`src/rtl/traffic_pkg.sv`:
```
// Shared types and constants for the intersection controllers and the timer arbiter.
package traffic_pkg;

  typedef enum logic [1:0] {
    StIdle = 2'd0,
    StLoad = 2'd1,
    StRun  = 2'd2
  } arb_state_e;

  localparam int unsigned TIMER_W_DEFAULT = 8;

  // A duration value V gives V+1 countdown cycles.
  localparam int unsigned GREEN_45 = 44;
  localparam int unsigned YELLOW_5 = 4;
  localparam int unsigned ALLRED_1 = 0;
  localparam int unsigned GREEN_15 = 14;

endpackage

```
`src/rtl/rr_pick.sv`:
```
// Combinational round-robin picker: first set request after i_ptr, with wrap.
module rr_pick #(
  parameter int unsigned N    = 3,
  parameter int unsigned PtrW = 2
) (
  input  logic [N-1:0]    i_req,
  input  logic [PtrW-1:0] i_ptr,
  output logic [N-1:0]    o_onehot,
  output logic            o_valid
);

  logic [PtrW:0]    w_shift;
  logic [2*N-1:0]   w_rot_dbl;
  logic [2*N-1:0]   w_back_dbl;
  logic [N-1:0]     w_rot;
  logic [N-1:0]     w_rot_oh;
  logic             w_unused;

  // Rotate so that requester ptr+1 sits at bit 0, isolate the lowest set bit, rotate back.
  assign w_shift    = {1'b0, i_ptr} + {{PtrW{1'b0}}, 1'b1};
  assign w_rot_dbl  = {i_req, i_req} >> w_shift;
  assign w_rot      = w_rot_dbl[N-1:0];
  assign w_rot_oh   = w_rot & (~w_rot + {{(N-1){1'b0}}, 1'b1});
  assign w_back_dbl = {w_rot_oh, w_rot_oh} << w_shift;
  assign o_onehot   = w_back_dbl[2*N-1:N];
  assign o_valid    = |i_req;

  assign w_unused = ^{w_rot_dbl[2*N-1:N], w_back_dbl[N-1:0]};

endmodule

```
`src/rtl/timer_arbiter.sv`:
```
// Round-robin owner of the shared countdown counter: grants, loads the duration,
// runs the countdown and pulses done to the owner on expiry.
module timer_arbiter
  import traffic_pkg::*;
#(
  parameter int unsigned N       = 3,
  parameter int unsigned TIMER_W = TIMER_W_DEFAULT
) (
  input  logic                 Clock,
  input  logic                 Reset,
  input  logic [N-1:0]         req,
  input  logic [N*TIMER_W-1:0] req_value,
  output logic [N-1:0]         grant,
  output logic [N-1:0]         done,
  output logic                 busy,
  output logic                 load,
  output logic [TIMER_W-1:0]   value,
  output logic                 decr,
  input  logic                 timeup
);

  localparam int unsigned PtrW = (N > 1) ? $clog2(N) : 1;

  arb_state_e           r_state;
  logic [N-1:0]         r_grant;
  logic [N-1:0]         r_done;
  logic [TIMER_W-1:0]   r_value;
  logic [PtrW-1:0]      r_ptr;

  logic [N-1:0]         w_pick;
  logic                 w_valid;
  logic [PtrW-1:0]      w_win_idx;
  logic [TIMER_W-1:0]   w_win_value;
  logic                 w_owner_req;

  rr_pick #(
    .N    (N),
    .PtrW (PtrW)
  ) u_rr_pick (
    .i_req    (req),
    .i_ptr    (r_ptr),
    .o_onehot (w_pick),
    .o_valid  (w_valid)
  );

  always_comb begin
    w_win_idx   = '0;
    w_win_value = '0;
    for (int i = 0; i < N; i++) begin
      if (w_pick[i]) begin
        w_win_idx   = PtrW'(i);
        w_win_value = req_value[i*TIMER_W +: TIMER_W];
      end
    end
  end

  assign w_owner_req = |(req & r_grant);

  always_ff @(posedge Clock or posedge Reset) begin
    if (Reset) begin
      r_state <= StIdle;
      r_grant <= '0;
      r_done  <= '0;
      r_value <= '0;
      r_ptr   <= PtrW'(N - 1);
    end else begin
      r_done <= '0;
      case (r_state)
        StIdle: begin
          // The done cycle is a turnaround: no arbitration while done is high.
          if (r_done == '0 && w_valid) begin
            r_grant <= w_pick;
            r_value <= w_win_value;
            r_ptr   <= w_win_idx;
            r_state <= StLoad;
          end
        end
        StLoad: begin
          if (!w_owner_req) begin
            r_grant <= '0;
            r_state <= StIdle;
          end else begin
            r_state <= StRun;
          end
        end
        StRun: begin
          if (!w_owner_req) begin
            r_grant <= '0;
            r_state <= StIdle;
          end else if (timeup) begin
            r_done  <= r_grant;
            r_grant <= '0;
            r_state <= StIdle;
          end
        end
        default: begin
          r_grant <= '0;
          r_state <= StIdle;
        end
      endcase
    end
  end

  assign grant = r_grant;
  assign done  = r_done;
  assign value = r_value;
  assign busy  = (r_state != StIdle);
  // An owner that has already let go in the load cycle never gets the counter loaded.
  assign load  = (r_state == StLoad) && w_owner_req;
  assign decr  = (r_state == StRun) && !timeup;

endmodule
```
`config.mk`:
```
export PLATFORM = ihp-sg13g2
export DESIGN_NAME = timer_arbiter
export DESIGN_NICKNAME = d
export VERILOG_FILES = /design/src/rtl/traffic_pkg.sv /design/src/rtl/rr_pick.sv /design/src/rtl/timer_arbiter.sv
export SDC_FILE = /design/constraint.sdc
export NUM_CORES = 1
export LEC_CHECK = 0
export BUFFER_PORTS_ARGS = -buffer_cell sg13g2_buf_2
export CAP_MARGIN = 20
export CORE_MARGIN = 22
export CORE_UTILIZATION = 43
export CTS_BUF_LIST = sg13g2_buf_8
export DETAILED_ROUTE_END_ITERATION = 12
export GPL_TIMING_DRIVEN = 0
export HOLD_SLACK_MARGIN = 0.06
export PLACE_DENSITY = 0.78
export SETUP_SLACK_MARGIN = 0.5
export SLEW_MARGIN = 40
export SYNTH_ARGS = -nofsm -noshare
export SYNTH_HDL_FRONTEND = slang
export SYNTH_SLANG_ARGS = --single-unit
export TNS_END_PERCENT = 100
```
`constraint.sdc`:
```
create_clock -name Clock -period 1.4 [get_ports Clock]
set_input_delay 0.21 -clock Clock [delete_from_list [all_inputs] [get_ports Clock]]
set_output_delay 0.21 -clock Clock [all_outputs]
set_load 0.02 [all_outputs]
```
### Word level (Yosys, flattened, before mapping)

Index checks and enable logic that the tools add are counted.

* bits in registers: 18
* bits of input ports: 30
* word-level logic and storage cells: 47

* add/sub/neg operators: 2
* eq/ne operators: 5
* shift-type cells: 2
* muxes and demuxes: 18
* bitwise logic cells: 3
* reductions and logical operators: 12

Operators by type and width (number)
* two-way mux 8 bit: 3
* two-way mux 3 bit: 7
* two-way mux 2 bit: 5
* one-hot mux 3 bit (3 select lines): 1
* AND 3 bit: 2
* one-hot mux 2 bit (3 select lines): 1
* OR reduction 3 bit: 2
* << shifter 6 x 3 -> 6 bit: 1
* >> shifter 6 x 3 -> 3 bit: 1
* inequality test 2 bit, second input constant: 2
* AND reduction 2 bit: 2
* adder 2 x 1 -> 3 bit, second input constant: 1
* adder 3 x 1 -> 3 bit, second input constant: 1
* logical AND 1 bit: 3
* logical NOT 3 bit: 1
* inequality test 3 bit, second input constant: 1
* inverter 3 bit: 1
* AND reduction 3 bit: 1
* equality test 2 x 1 -> 1 bit, second input constant: 1
* equality test 2 bit, second input constant: 1
* logical NOT 2 bit: 1
* nonzero test 2 bit: 1
* logical NOT 1 bit: 1
* two-way mux 1 bit: 1

### Longest topological paths before layout

Gate-level depths: netlist (run 1).

* depth after elaboration: 9
* mapped depth: 6
* gate-level depth less buffers: 6

### Hierarchy

Synthesis (run 1) repeated with hierarchy kept, for this count alone.

* cells, all modules: 105
* area, all modules: 1768.6 um2

By module, submodules not included
* timer_arbiter: instances 1, cells each 92, area each 1647.1 um2, seq. area each 881.8 um2
* rr_pick: instances 1, cells each 13, area each 121.5 um2, seq. area each 0.0 um2

### Worst setup path after synthesis (run 1)

Ideal clock, no wire load.

* kind: register -> register
* from: register r_done[2] (netlist: done[2])
* to: register r_grant[2] (netlist: grant[2])
* library setup time: 0.117 ns
* arrival: 0.831 ns
* setup slack: 0.452 ns
* stages on the path, launching flop included: 6
* clock period less this slack: 0.948 ns
* cell sequence: dfrbpq_1 > or3_1 > or3_1 > inv_4 > and3_1 > a21o_1

* word-level cells in the longest chain between the ends: 4

Ends and longest elaborated chain
* start: declaration: RTL line timer_arbiter.sv:26 `logic [N-1:0] r_done;`
* start signal: assignment: RTL line timer_arbiter.sv:91 `r_done <= r_grant;`
* logical NOT 3 bit: RTL line timer_arbiter.sv:71 `if (r_done == '0 && w_valid) begin`
* logical AND 1 bit: RTL line timer_arbiter.sv:71
* inequality test 2 bit (no line)
* AND reduction 3 bit (no line)
* end signal: assignment: RTL line timer_arbiter.sv:72 `r_grant <= w_pick;`
* end: declaration: RTL line timer_arbiter.sv:25 `logic [N-1:0] r_grant;`

No other way between the ends.
A chain may end at the register's enable or synchronous reset.

### Worst setup path after layout (run 1)

* from: register r_done[1] (netlist: done[1])
* to: register r_value[6] (netlist: value[6])

* word-level cells in the longest chain between the ends: 3

Ends and longest elaborated chain
* logical NOT 3 bit: RTL line timer_arbiter.sv:71
* logical AND 1 bit: RTL line timer_arbiter.sv:71
* AND reduction 2 bit (no line)
* end signal: assignment: RTL line timer_arbiter.sv:73 `r_value <= w_win_value;`
* end: declaration: RTL line timer_arbiter.sv:27 `logic [TIMER_W-1:0] r_value;`

No other way between the ends.

==> results of run 1 <==
==> sequential cells by signal, indices dropped and copies added (netlist names) <==
register,count
done,3
grant,3
r_ptr,2
r_state,2
value,8
==> tightest hold or removal path, stage by stage <==
cell and delay [ns]:
buf_2 0.05, nand3_1 0.06, nand4_1 0.05
==> worst max path at each step <==
| stage | cells past startpoint | endpoint | from |
|---|---|---|---|
| finish | 7 | value[6]$_DFFE_PP0P_ | done[1]$_DFF_PP0_ |
| global route | 7 | value[6]$_DFFE_PP0P_ | done[1]$_DFF_PP0_ |
| CTS | 6 | grant[2]$_DFFE_PP0P_ | done[2]$_DFF_PP0_ |
| detailed placement | 6 | grant[2]$_DFFE_PP0P_ | done[1]$_DFF_PP0_ |
| global placement | 6 | r_ptr[0]$_DFFE_PP0P_ | req[0] |
| floorplan | 5 | grant[2]$_DFFE_PP0P_ | done[1]$_DFF_PP0_ |
==> cell usage after synthesis, types with 2 or more instances <==
| master | number | area (sq um) |
|---|---|---|
| and2_1 | 8 | 72.58 |
| o21ai_1 | 3 | 27.22 |
| a221oi_1 | 2 | 29.03 |
| nor2_1 | 4 | 29.03 |
| a21o_1 | 5 | 63.50 |
| nor2b_1 | 2 | 18.14 |
| nor3_1 | 3 | 27.22 |
| nand3_1 | 16 | 145.2 |
| or3_1 | 2 | 25.40 |
| buf_1 | 4 | 29.03 |
| nand2b_1 | 2 | 18.14 |
| nand2_1 | 9 | 65.32 |
| nand4_1 | 16 | 174.2 |
| dfrbpq_1 | 18 | 881.8 |
| inv_1 | 5 | 27.22 |
==> repair_timing <==
action                                  CTS  global route
endpoints found under the setup margin   14            18
resized for setup                        32             6
pin swaps                                 7             7
setup buffers                            12             4
==> through the flow <==
step / hold WS, ns / area (sq um) / total power, W / std cells / setup WS (ns)
finish: 0.2900 / 2671 / 0.002644 / 187 / 0.3474
global route: 0.2901 / 2671 / 0.002783 / 187 / 0.3130
CTS: 0.2835 / 2615 / 0.002611 / 183 / 0.3607
detailed placement: 0.2939 / 2237 / 0.001891 / 164 / 0.2202
global placement: 0.2867 / 2165 / 0.001803 / 154 / 0.3362
floorplan: 0.3122 / 1747 / 0.001540 / 108 / 0.4687
==> area by class of cell <==
| class | instances | area share (%) |
|---|---|---|
| Buffer | 5 | 2.038 |
| Multi-Input combinational cell | 78 | 30.37 |
| Clock buffer | 5 | 4.416 |
| Clock inverter | 2 | 0.4076 |
| Sequential cell | 18 | 33.63 |
| Inverter | 7 | 1.834 |
| Timing Repair Buffer | 72 | 27.31 |
==> cell families after synthesis <==
logic type             count (synthesis)
buffers and inverters                 12
muxes                                  1
and+or+nand+nor                       66
DFF                                   18
AOI/OAI and AO/OA                     11
==> power groups by stage <==
stage               combinational [W]  sequential (W)  clock [W]
floorplan                    0.000428         0.00111          0
global placement             0.000758         0.00105          0
detailed placement           0.000840         0.00105          0
CTS                           0.00114         0.00106   0.000411
global route                  0.00127         0.00108   0.000432
finish                        0.00117         0.00107   0.000404
==> routing by layer <==
metal	vias up	wire (um)
Metal5	-	0
Metal4	0	145
Metal3	38	2232
Metal2	488	2647
Metal1	566	-
==> metrics, run 1 <==
final setup vio count 0; status finished, final reports clean; Compound-Gate Fraction of Synth Area 7.396%; synthesis-to-layout area growth 53.33%; grt ovf 0; DRT Pass-1 Iters 4; r2r startpoint done[1]$_DFF_PP0_; Antenna Cells 0; post-synthesis simple-gate area fraction 35.83%; Initial Utilization 45.45%; GR Metal3 Demand/Resource 9.806%; max-fanout violation count 0; # DRC 0; Cell Chain, Critical Path or3_1 -> buf_4 -> buf_1 -> nor3_2 -> buf_8 -> nand3_1 -> nand4_1; clock transition at the registers of the reported paths 0.03 ns; f_max 950.0 MHz; starting DRC count in detailed routing 55; Syn Area/Cell 16.13 sq um; kind of critical path reg2reg; most frequent cells in the layout 50 x buf_2, 19 x buf_1, 16 x nand4_1, 16 x nand3_1, 10 x buf_8; share of cells above drive strength 1 45.99%; io pins 47; Die W 107.6 um; Synth Register Bits 18; Reg power frac 40.3%; worst rel slew slack 90.44%; post-synthesis xor/xnor area fraction 0%; post-synth net total 138; GRT busiest layer Metal2; Max Cap Viol 0; die footprint 11590 sq um; Post-layout nets 217; type of the most critical hold path in2reg; CTS tree built; vias per cell 5.840; pin slew with the least headroom to its limit 0.2397 ns; Inserted Clock Buffers 5; IR drop worst, VDD 5793 uV; unrepaired setup endpoints after global routing yes; IO Port Bufs 46; area occupied by registers 898.1 sq um; Fin Setup TNS 0 ns; hold path start req_value[9]; largest net degree at the start of global routing 9; sequential fraction of the synthesis area 50.63%; Logic pwr share 44.4%; Post-Syn Instances 108; utilization after layout 69.70%; Metal4 usage 0%; CTS Buffer Depth 2; DP Wirelength 3885 um; commonest non-fill, non-tap cell in the layout buf_2; pins over their slew limit 0; P_sw 0.0008193 W; Period Utilization, post-route 75.18%; Die Y 107.6 um; synthesized cell area 1742 sq um; largest family of logic cells by synthesized area simple AND/OR/NAND/NOR gates; CP Capture Type flip-flop; clock sink count 18; PwrDens 990.1 nW/um^2; clk_skew 0.003211 ns; worst path arrival time 1.07 ns; Vias 1092; first-pass GRT wire length 7761 um; Routability Congestion 0.5587; final antenna-violating net count 0; Top FF cell, synth dfrbpq_1; Clock Root Buffer buf_8; via count of the first global-routing pass 1113; Critical Path Fanout Max 8; final hold vios 0; Hold EP value[1]$_DFFE_PP0P_; Startpoint Class flip-flop; core area 3832 sq um; critical path's slowest cell dfrbpq_2; Yosys warnings 1; Total Routing Usage GR 6.393%; Multi-input gate area 811.0 sq um; Int Power 0.001825 W; num rows 16; well tap count 0; Worst path max stage delay 0.18 ns; CP delay by family, top simple AND/OR/NAND/NOR gates; worst-case reg-to-reg path depth 7; mux cell area share after synthesis 1.042%; Clock power frac 15.3%; CP required 1.42 ns; Switching Share 30.98%; count of cell types in the netlist 24; htree depth 2; hold depth 3; Metal2 Usage GRT 16.67%; total wire length 5025 um; reg-to-reg endpoint value[6]$_DFFE_PP0P_; DR WL/cell 26.87 um; Clock Latency Late Sink 0.14 ns; Tmin final 1.053 ns; cts hold-fix bufs 0; R2R setup slack 0.35 ns; # fillers 183; P_leak 95.67 nW; CP bufs+invs 3; initial antenna violation count 0
No activity file was read; power rests on OpenSTA's default activity.
==> run 2: changes to the inputs <==
==> constraint.sdc (replaced) <==
create_clock -name Clock -period 1 [get_ports Clock]
set_input_delay 0.15 -clock Clock [delete_from_list [all_inputs] [get_ports Clock]]
set_output_delay 0.15 -clock Clock [all_outputs]
set_load 0.02 [all_outputs]
==> run 2 against run 1 <==
Largest power group unchanged. Core utilization increased by 8.7 points. Setup slack got worse by 0.39 ns. First-iteration DRC count increased by 110%. The flow now finishes with violations (setup timing). Flip-flop and latch count unchanged. Via count increased by 5.5%. Fmax increased by 1.3%. Non-clock buffer count increased by 11. Total power increased by 56%.
==> metrics, run 2 (same netlist as run 1, synthesis figures left out) <==
status finished with violations; failing checks setup timing; pre-CTS WS -0.1568 ns; IR drop worst, VDD 14690 uV; well tap count 0; total wire length 5334 um; final setup vio count 11; CP required 1.02 ns; clock transition at the registers of the reported paths 0.02 ns; share of cells above drive strength 1 52.26%; Critical Path Fanout Max 8; CTS tree built; CP bufs+invs 2; Clock Latency Late Sink 0.14 ns; Switching Share 29.97%; Worst path max stage delay 0.23 ns; core area 3832 sq um; commonest non-fill, non-tap cell in the layout buf_2; pins over their slew limit 0; Startpoint Class flip-flop; utilization after layout 78.36%; P_leak 87.33 nW; area occupied by registers 910.8 sq um; worst-case reg-to-reg path depth 6; Die Y 107.6 um; CTS Buffer Depth 2; grt ovf 0; Routability Congestion 0.5646; initial antenna violation count 0; DR WL/cell 26.80 um; P_sw 0.001238 W; die footprint 11590 sq um; starting DRC count in detailed routing 118; Total Routing Usage GR 6.542%; Largest register FFs 8; unrepaired setup endpoints after global routing yes; final antenna-violating net count 0; type of the most critical hold path in2reg; num rows 16; Max Cap Viol 0; worst rel slew slack 92.84%; synthesis-to-layout area growth 72.40%; Die W 107.6 um; first-pass GRT wire length 7927 um; largest net degree at the start of global routing 9; # fillers 143; max-fanout violation count 0; vias per cell 5.789; CP Capture Type flip-flop; r2r startpoint done[2]$_DFF_PP0_; Clock Root Buffer buf_8; most used cell along the critical path or3_1; Post-layout nets 228; Tmin final 1.039 ns; # DRC 0; clock sink count 18; Antenna Cells 0; Logic pwr share 48.5%; Initial Utilization 45.45%; hold path start req_value[19]; Vias 1152; critical path's slowest cell or3_1; DRT Pass-1 Iters 4; via count of the first global-routing pass 1129; Int Power 0.002893 W; f_max 962.2 MHz; Clock power frac 13.9%; IO Port Bufs 46; final worst setup slack -0.03931 ns; hold depth 3; Inserted Clock Buffers 5; htree depth 2; R2R setup slack -0.04 ns; Multi-input gate area 829.2 sq um; PwrDens 1376 nW/um^2; worst path arrival time 1.06 ns; DP Wirelength 3809 um; Period Utilization, post-route 103.9%; Reg power frac 37.6%; final hold vios 0; reg-to-reg endpoint grant[2]$_DFFE_PP0P_; most frequent cells in the layout 41 x buf_2, 25 x buf_1, 24 x buf_8; pin slew with the least headroom to its limit 0.1794 ns; Hold EP value[3]$_DFFE_PP0P_; CP delay by family, top simple AND/OR/NAND/NOR gates; io pins 47; kind of critical path reg2reg; Cell Chain, Critical Path or3_1 -> or3_1 -> inv_4 -> buf_8 -> and3_1 -> a21o_1; clk_skew 0.003401 ns; final hold slack 0.2299 ns
-- run 2: per-stage QoR --
step	total power, W	cells	TNS (ns)	cell area [sq um]
2_1_floorplan	0.002189	108	0	1773
3_3_place_gp	0.002558	154	0	2190
3_5_place_dp	0.002661	164	-1.383	2263
4_1_cts	0.003987	188	-0.04913	2878
5_1_grt	0.004327	199	-0.7647	3003
6_report	0.004131	199	-0.2133	3003
-- run 2: worst max-delay path by stage --
stage,cells past startpoint,slack [ns],end,from
final,6,-0.04,grant[2]$_DFFE_PP0P_,done[2]$_DFF_PP0_
after global routing,6,-0.1,grant[2]$_DFFE_PP0P_,done[2]$_DFF_PP0_
after CTS,6,-0.02,grant[2]$_DFFE_PP0P_,done[2]$_DFF_PP0_
after detailed placement,6,-0.16,grant[2]$_DFFE_PP0P_,done[1]$_DFF_PP0_
after global placement,5,0.02,grant[2]$_DFFE_PP0P_,done[1]$_DFF_PP0_
after floorplan,5,0.07,grant[2]$_DFFE_PP0P_,done[1]$_DFF_PP0_
-- run 2: layout make-up --
type | instances | area share (%)
inverters | 7 | 1.752
multi-input cells | 78 | 27.61
repair buffers | 83 | 34.02
flip-flops and latches | 18 | 30.33
clock inverters | 3 | 0.5438
plain buffers | 5 | 1.813
clock buffers | 5 | 3.927
-- run 2: power groups by stage --
stage	Clock [W]	Combinational (W)	Sequential, W
final	0.000574	0.00200	0.00155
after global routing	0.000619	0.00213	0.00157
after CTS	0.000584	0.00185	0.00156
after detailed placement	0	0.00117	0.00150
after global placement	0	0.00108	0.00148
after floorplan	0	0.000615	0.00157
-- run 2: metal layers --
layer / GRT usage, % / wire [um]
Metal2: 17.54 / 2785
Metal3: 9.676 / 2274
Metal4: 0 / 274
Metal5: 0 / 0
-- run 2: repair_timing --
item,4_1_cts,5_1_grt
setup endpoints to repair,51,35
hold buffers,0,0
pin swaps,13,16
setup buffers,16,11
gates resized for setup,49,10
-- run 2: worst min-delay path: stages --
cell	delay, ns
buf_2	0.06
nand4_1	0.04
nand4_1	0.07
==> run 3: changes to the inputs <==
--- a/config.mk
+++ b/config.mk
@@ -7,9 +7,9 @@
 export LEC_CHECK = 0
 export BUFFER_PORTS_ARGS = -buffer_cell sg13g2_buf_2
 export CAP_MARGIN = 20
-export CORE_MARGIN = 22
+export CORE_MARGIN = 25
 export CORE_UTILIZATION = 43
-export CTS_BUF_LIST = sg13g2_buf_8
+export CTS_BUF_LIST = sg13g2_buf_2 sg13g2_buf_4 sg13g2_buf_8
 export DETAILED_ROUTE_END_ITERATION = 12
 export GPL_TIMING_DRIVEN = 0
 export HOLD_SLACK_MARGIN = 0.06
==> run 3 against run 2 <==
The run still ends with setup timing unresolved. Total power decreased by 8.2%. Routed wire length rose by 9.7%. Non-clock buffer count shrank 10. Clock power down 47%. Critical path type unchanged. Critical path depth unchanged. Largest cell class unchanged. Sequential share of layout area rose by 1.2 points. Highest routed layer unchanged. Sequential power is essentially flat. Die area increased by 11%.
==> metrics, run 3 (same netlist as run 1, synthesis figures left out) <==
status finished with violations; failing checks setup timing; clock transition at the registers of the reported paths 0.07 ns; Finished Layout Cells 189; grt ovf 0; unrepaired setup endpoints after global routing yes; DRT Pass-1 Iters 4; Antenna Cells 0; Critical Path Fanout Max 8; clk_skew 0.01303 ns; placed cell count 164; cts hold-fix bufs 0; Post-layout nets 218; die footprint 12920 sq um; htree depth 2; num rows 16; CP required 1.07 ns; IR drop worst, VDD 8049 uV; Initial Utilization 45.80%; starting DRC count in detailed routing 97; Largest register FFs 8; reg-to-reg endpoint value[1]$_DFFE_PP0P_; well tap count 0; Clock Latency Late Sink 0.20 ns; Vias 1200; IO Port Bufs 46; PwrDens 1307 nW/um^2; total wire length 5851 um; type of the most critical hold path in2reg; Period Utilization, post-route 106.4%; Fin Setup TNS -0.1052 ns; final setup vio count 5; pin slew with the least headroom to its limit 0.2319 ns; worst-case reg-to-reg path depth 6; Die W 113.6 um; vias per cell 6.349; final worst setup slack -0.06412 ns; Routability Congestion 0.5354; DR WL/cell 30.96 um; worst rel slew slack 90.75%; Hold EP value[5]$_DFFE_PP0P_; hold depth 3; final antenna-violating net count 0; pins over their slew limit 0; f_max 939.7 MHz; clock sink count 18; commonest non-fill, non-tap cell in the layout buf_2; first-pass GRT wire length 8301 um; CP Capture Type flip-flop; r2r startpoint done[2]$_DFF_PP0_; io pins 47; final hold vios 0; kind of critical path reg2reg; Clock Root Buffer buf_2; via count of the first global-routing pass 1175; share of cells above drive strength 1 51.85%; R2R setup slack -0.06 ns; synthesis-to-layout area growth 66.56%; Tmin final 1.064 ns; most frequent cells in the layout 44 x buf_2, 18 x dfrbpq_2, 18 x buf_8; max-fanout violation count 0; worst path arrival time 1.13 ns; # DRC 0; Max Cap Viol 0; Startpoint Class flip-flop; Die Y 113.6 um; core area 3803 sq um; hold path start req_value[13]; initial antenna violation count 0; CTS Buffer Depth 2; DP Wirelength 4011 um; Total Routing Usage GR 6.229%; P_leak 87.08 nW; Inserted Clock Buffers 5; CTS tree built; largest net degree at the start of global routing 9
run 3: worst max-delay path, stage by stage (launching register included):
cell and delay [ns]:
dfrbpq_2 0.19, or3_1 0.18, or3_1 0.20, buf_4 0.10, buf_4 0.10, nand2_1 0.06
nand4_1 0.11
run 3: power by group:
part | internal [W] | switching, W
Clock | 0.000125 | 0.000181
Combinational | 0.00107 | 0.000872
Sequential | 0.00139 | 0.000153
run 3: routing by layer:
metal   GRT usage [%]  part of all wire, %  wire length (um)  up-vias
Metal1              -                    -                 -      562
Metal2          15.51                   50              2914      564
Metal3          9.786                   44              2571       74
Metal4         0.3380                  6.3               366        0
Metal5              0                    0                 0        -
run 3: worst max path at each step:
stage	from	endpoint	slack, ns	cells past startpoint
4_1_cts	done[2]$_DFF_PP0_	value[6]$_DFFE_PP0P_	-0.006	6
3_5_place_dp	done[1]$_DFF_PP0_	value[3]$_DFFE_PP0P_	-0.15	6
3_3_place_gp	done[1]$_DFF_PP0_	grant[2]$_DFFE_PP0P_	0.02	5
2_1_floorplan	done[1]$_DFF_PP0_	grant[2]$_DFFE_PP0P_	0.07	5
6_report	done[2]$_DFF_PP0_	value[1]$_DFFE_PP0P_	-0.06	6
5_1_grt	done[2]$_DFF_PP0_	value[1]$_DFFE_PP0P_	-0.12	6
run 3: timing repair:
action	CTS	global route
gates resized for setup	53	7
setup buffers	13	4
pin swaps	7	6
endpoints found under the setup margin	35	35
run 3: stage by stage:
stage	total power (W)	cell area [sq um]	utilization [%]	setup WS, ns	hold WS [ns]
after floorplan	0.002189	1773	-	0.06887	0.3029
after detailed placement	0.002668	2263	59.49	-0.1519	0.2816
final	0.003792	2901	76.29	-0.06412	0.1626
after global routing	0.003970	2901	76.29	-0.1167	0.1504
after global placement	0.002567	2190	57.59	0.02150	0.2794
after CTS	0.003655	2821	74.19	-0.006470	0.1692
run 3: final cells by class:
type	instances	area, sq um
inverter	7	52.62
clock inverter	2	10.89
buffer	5	45.36
fill	169	901.8
multi-input combinational	78	796.5
timing repair buffer	73	1027
sequential	18	914.5
clock buffer	6	54.43
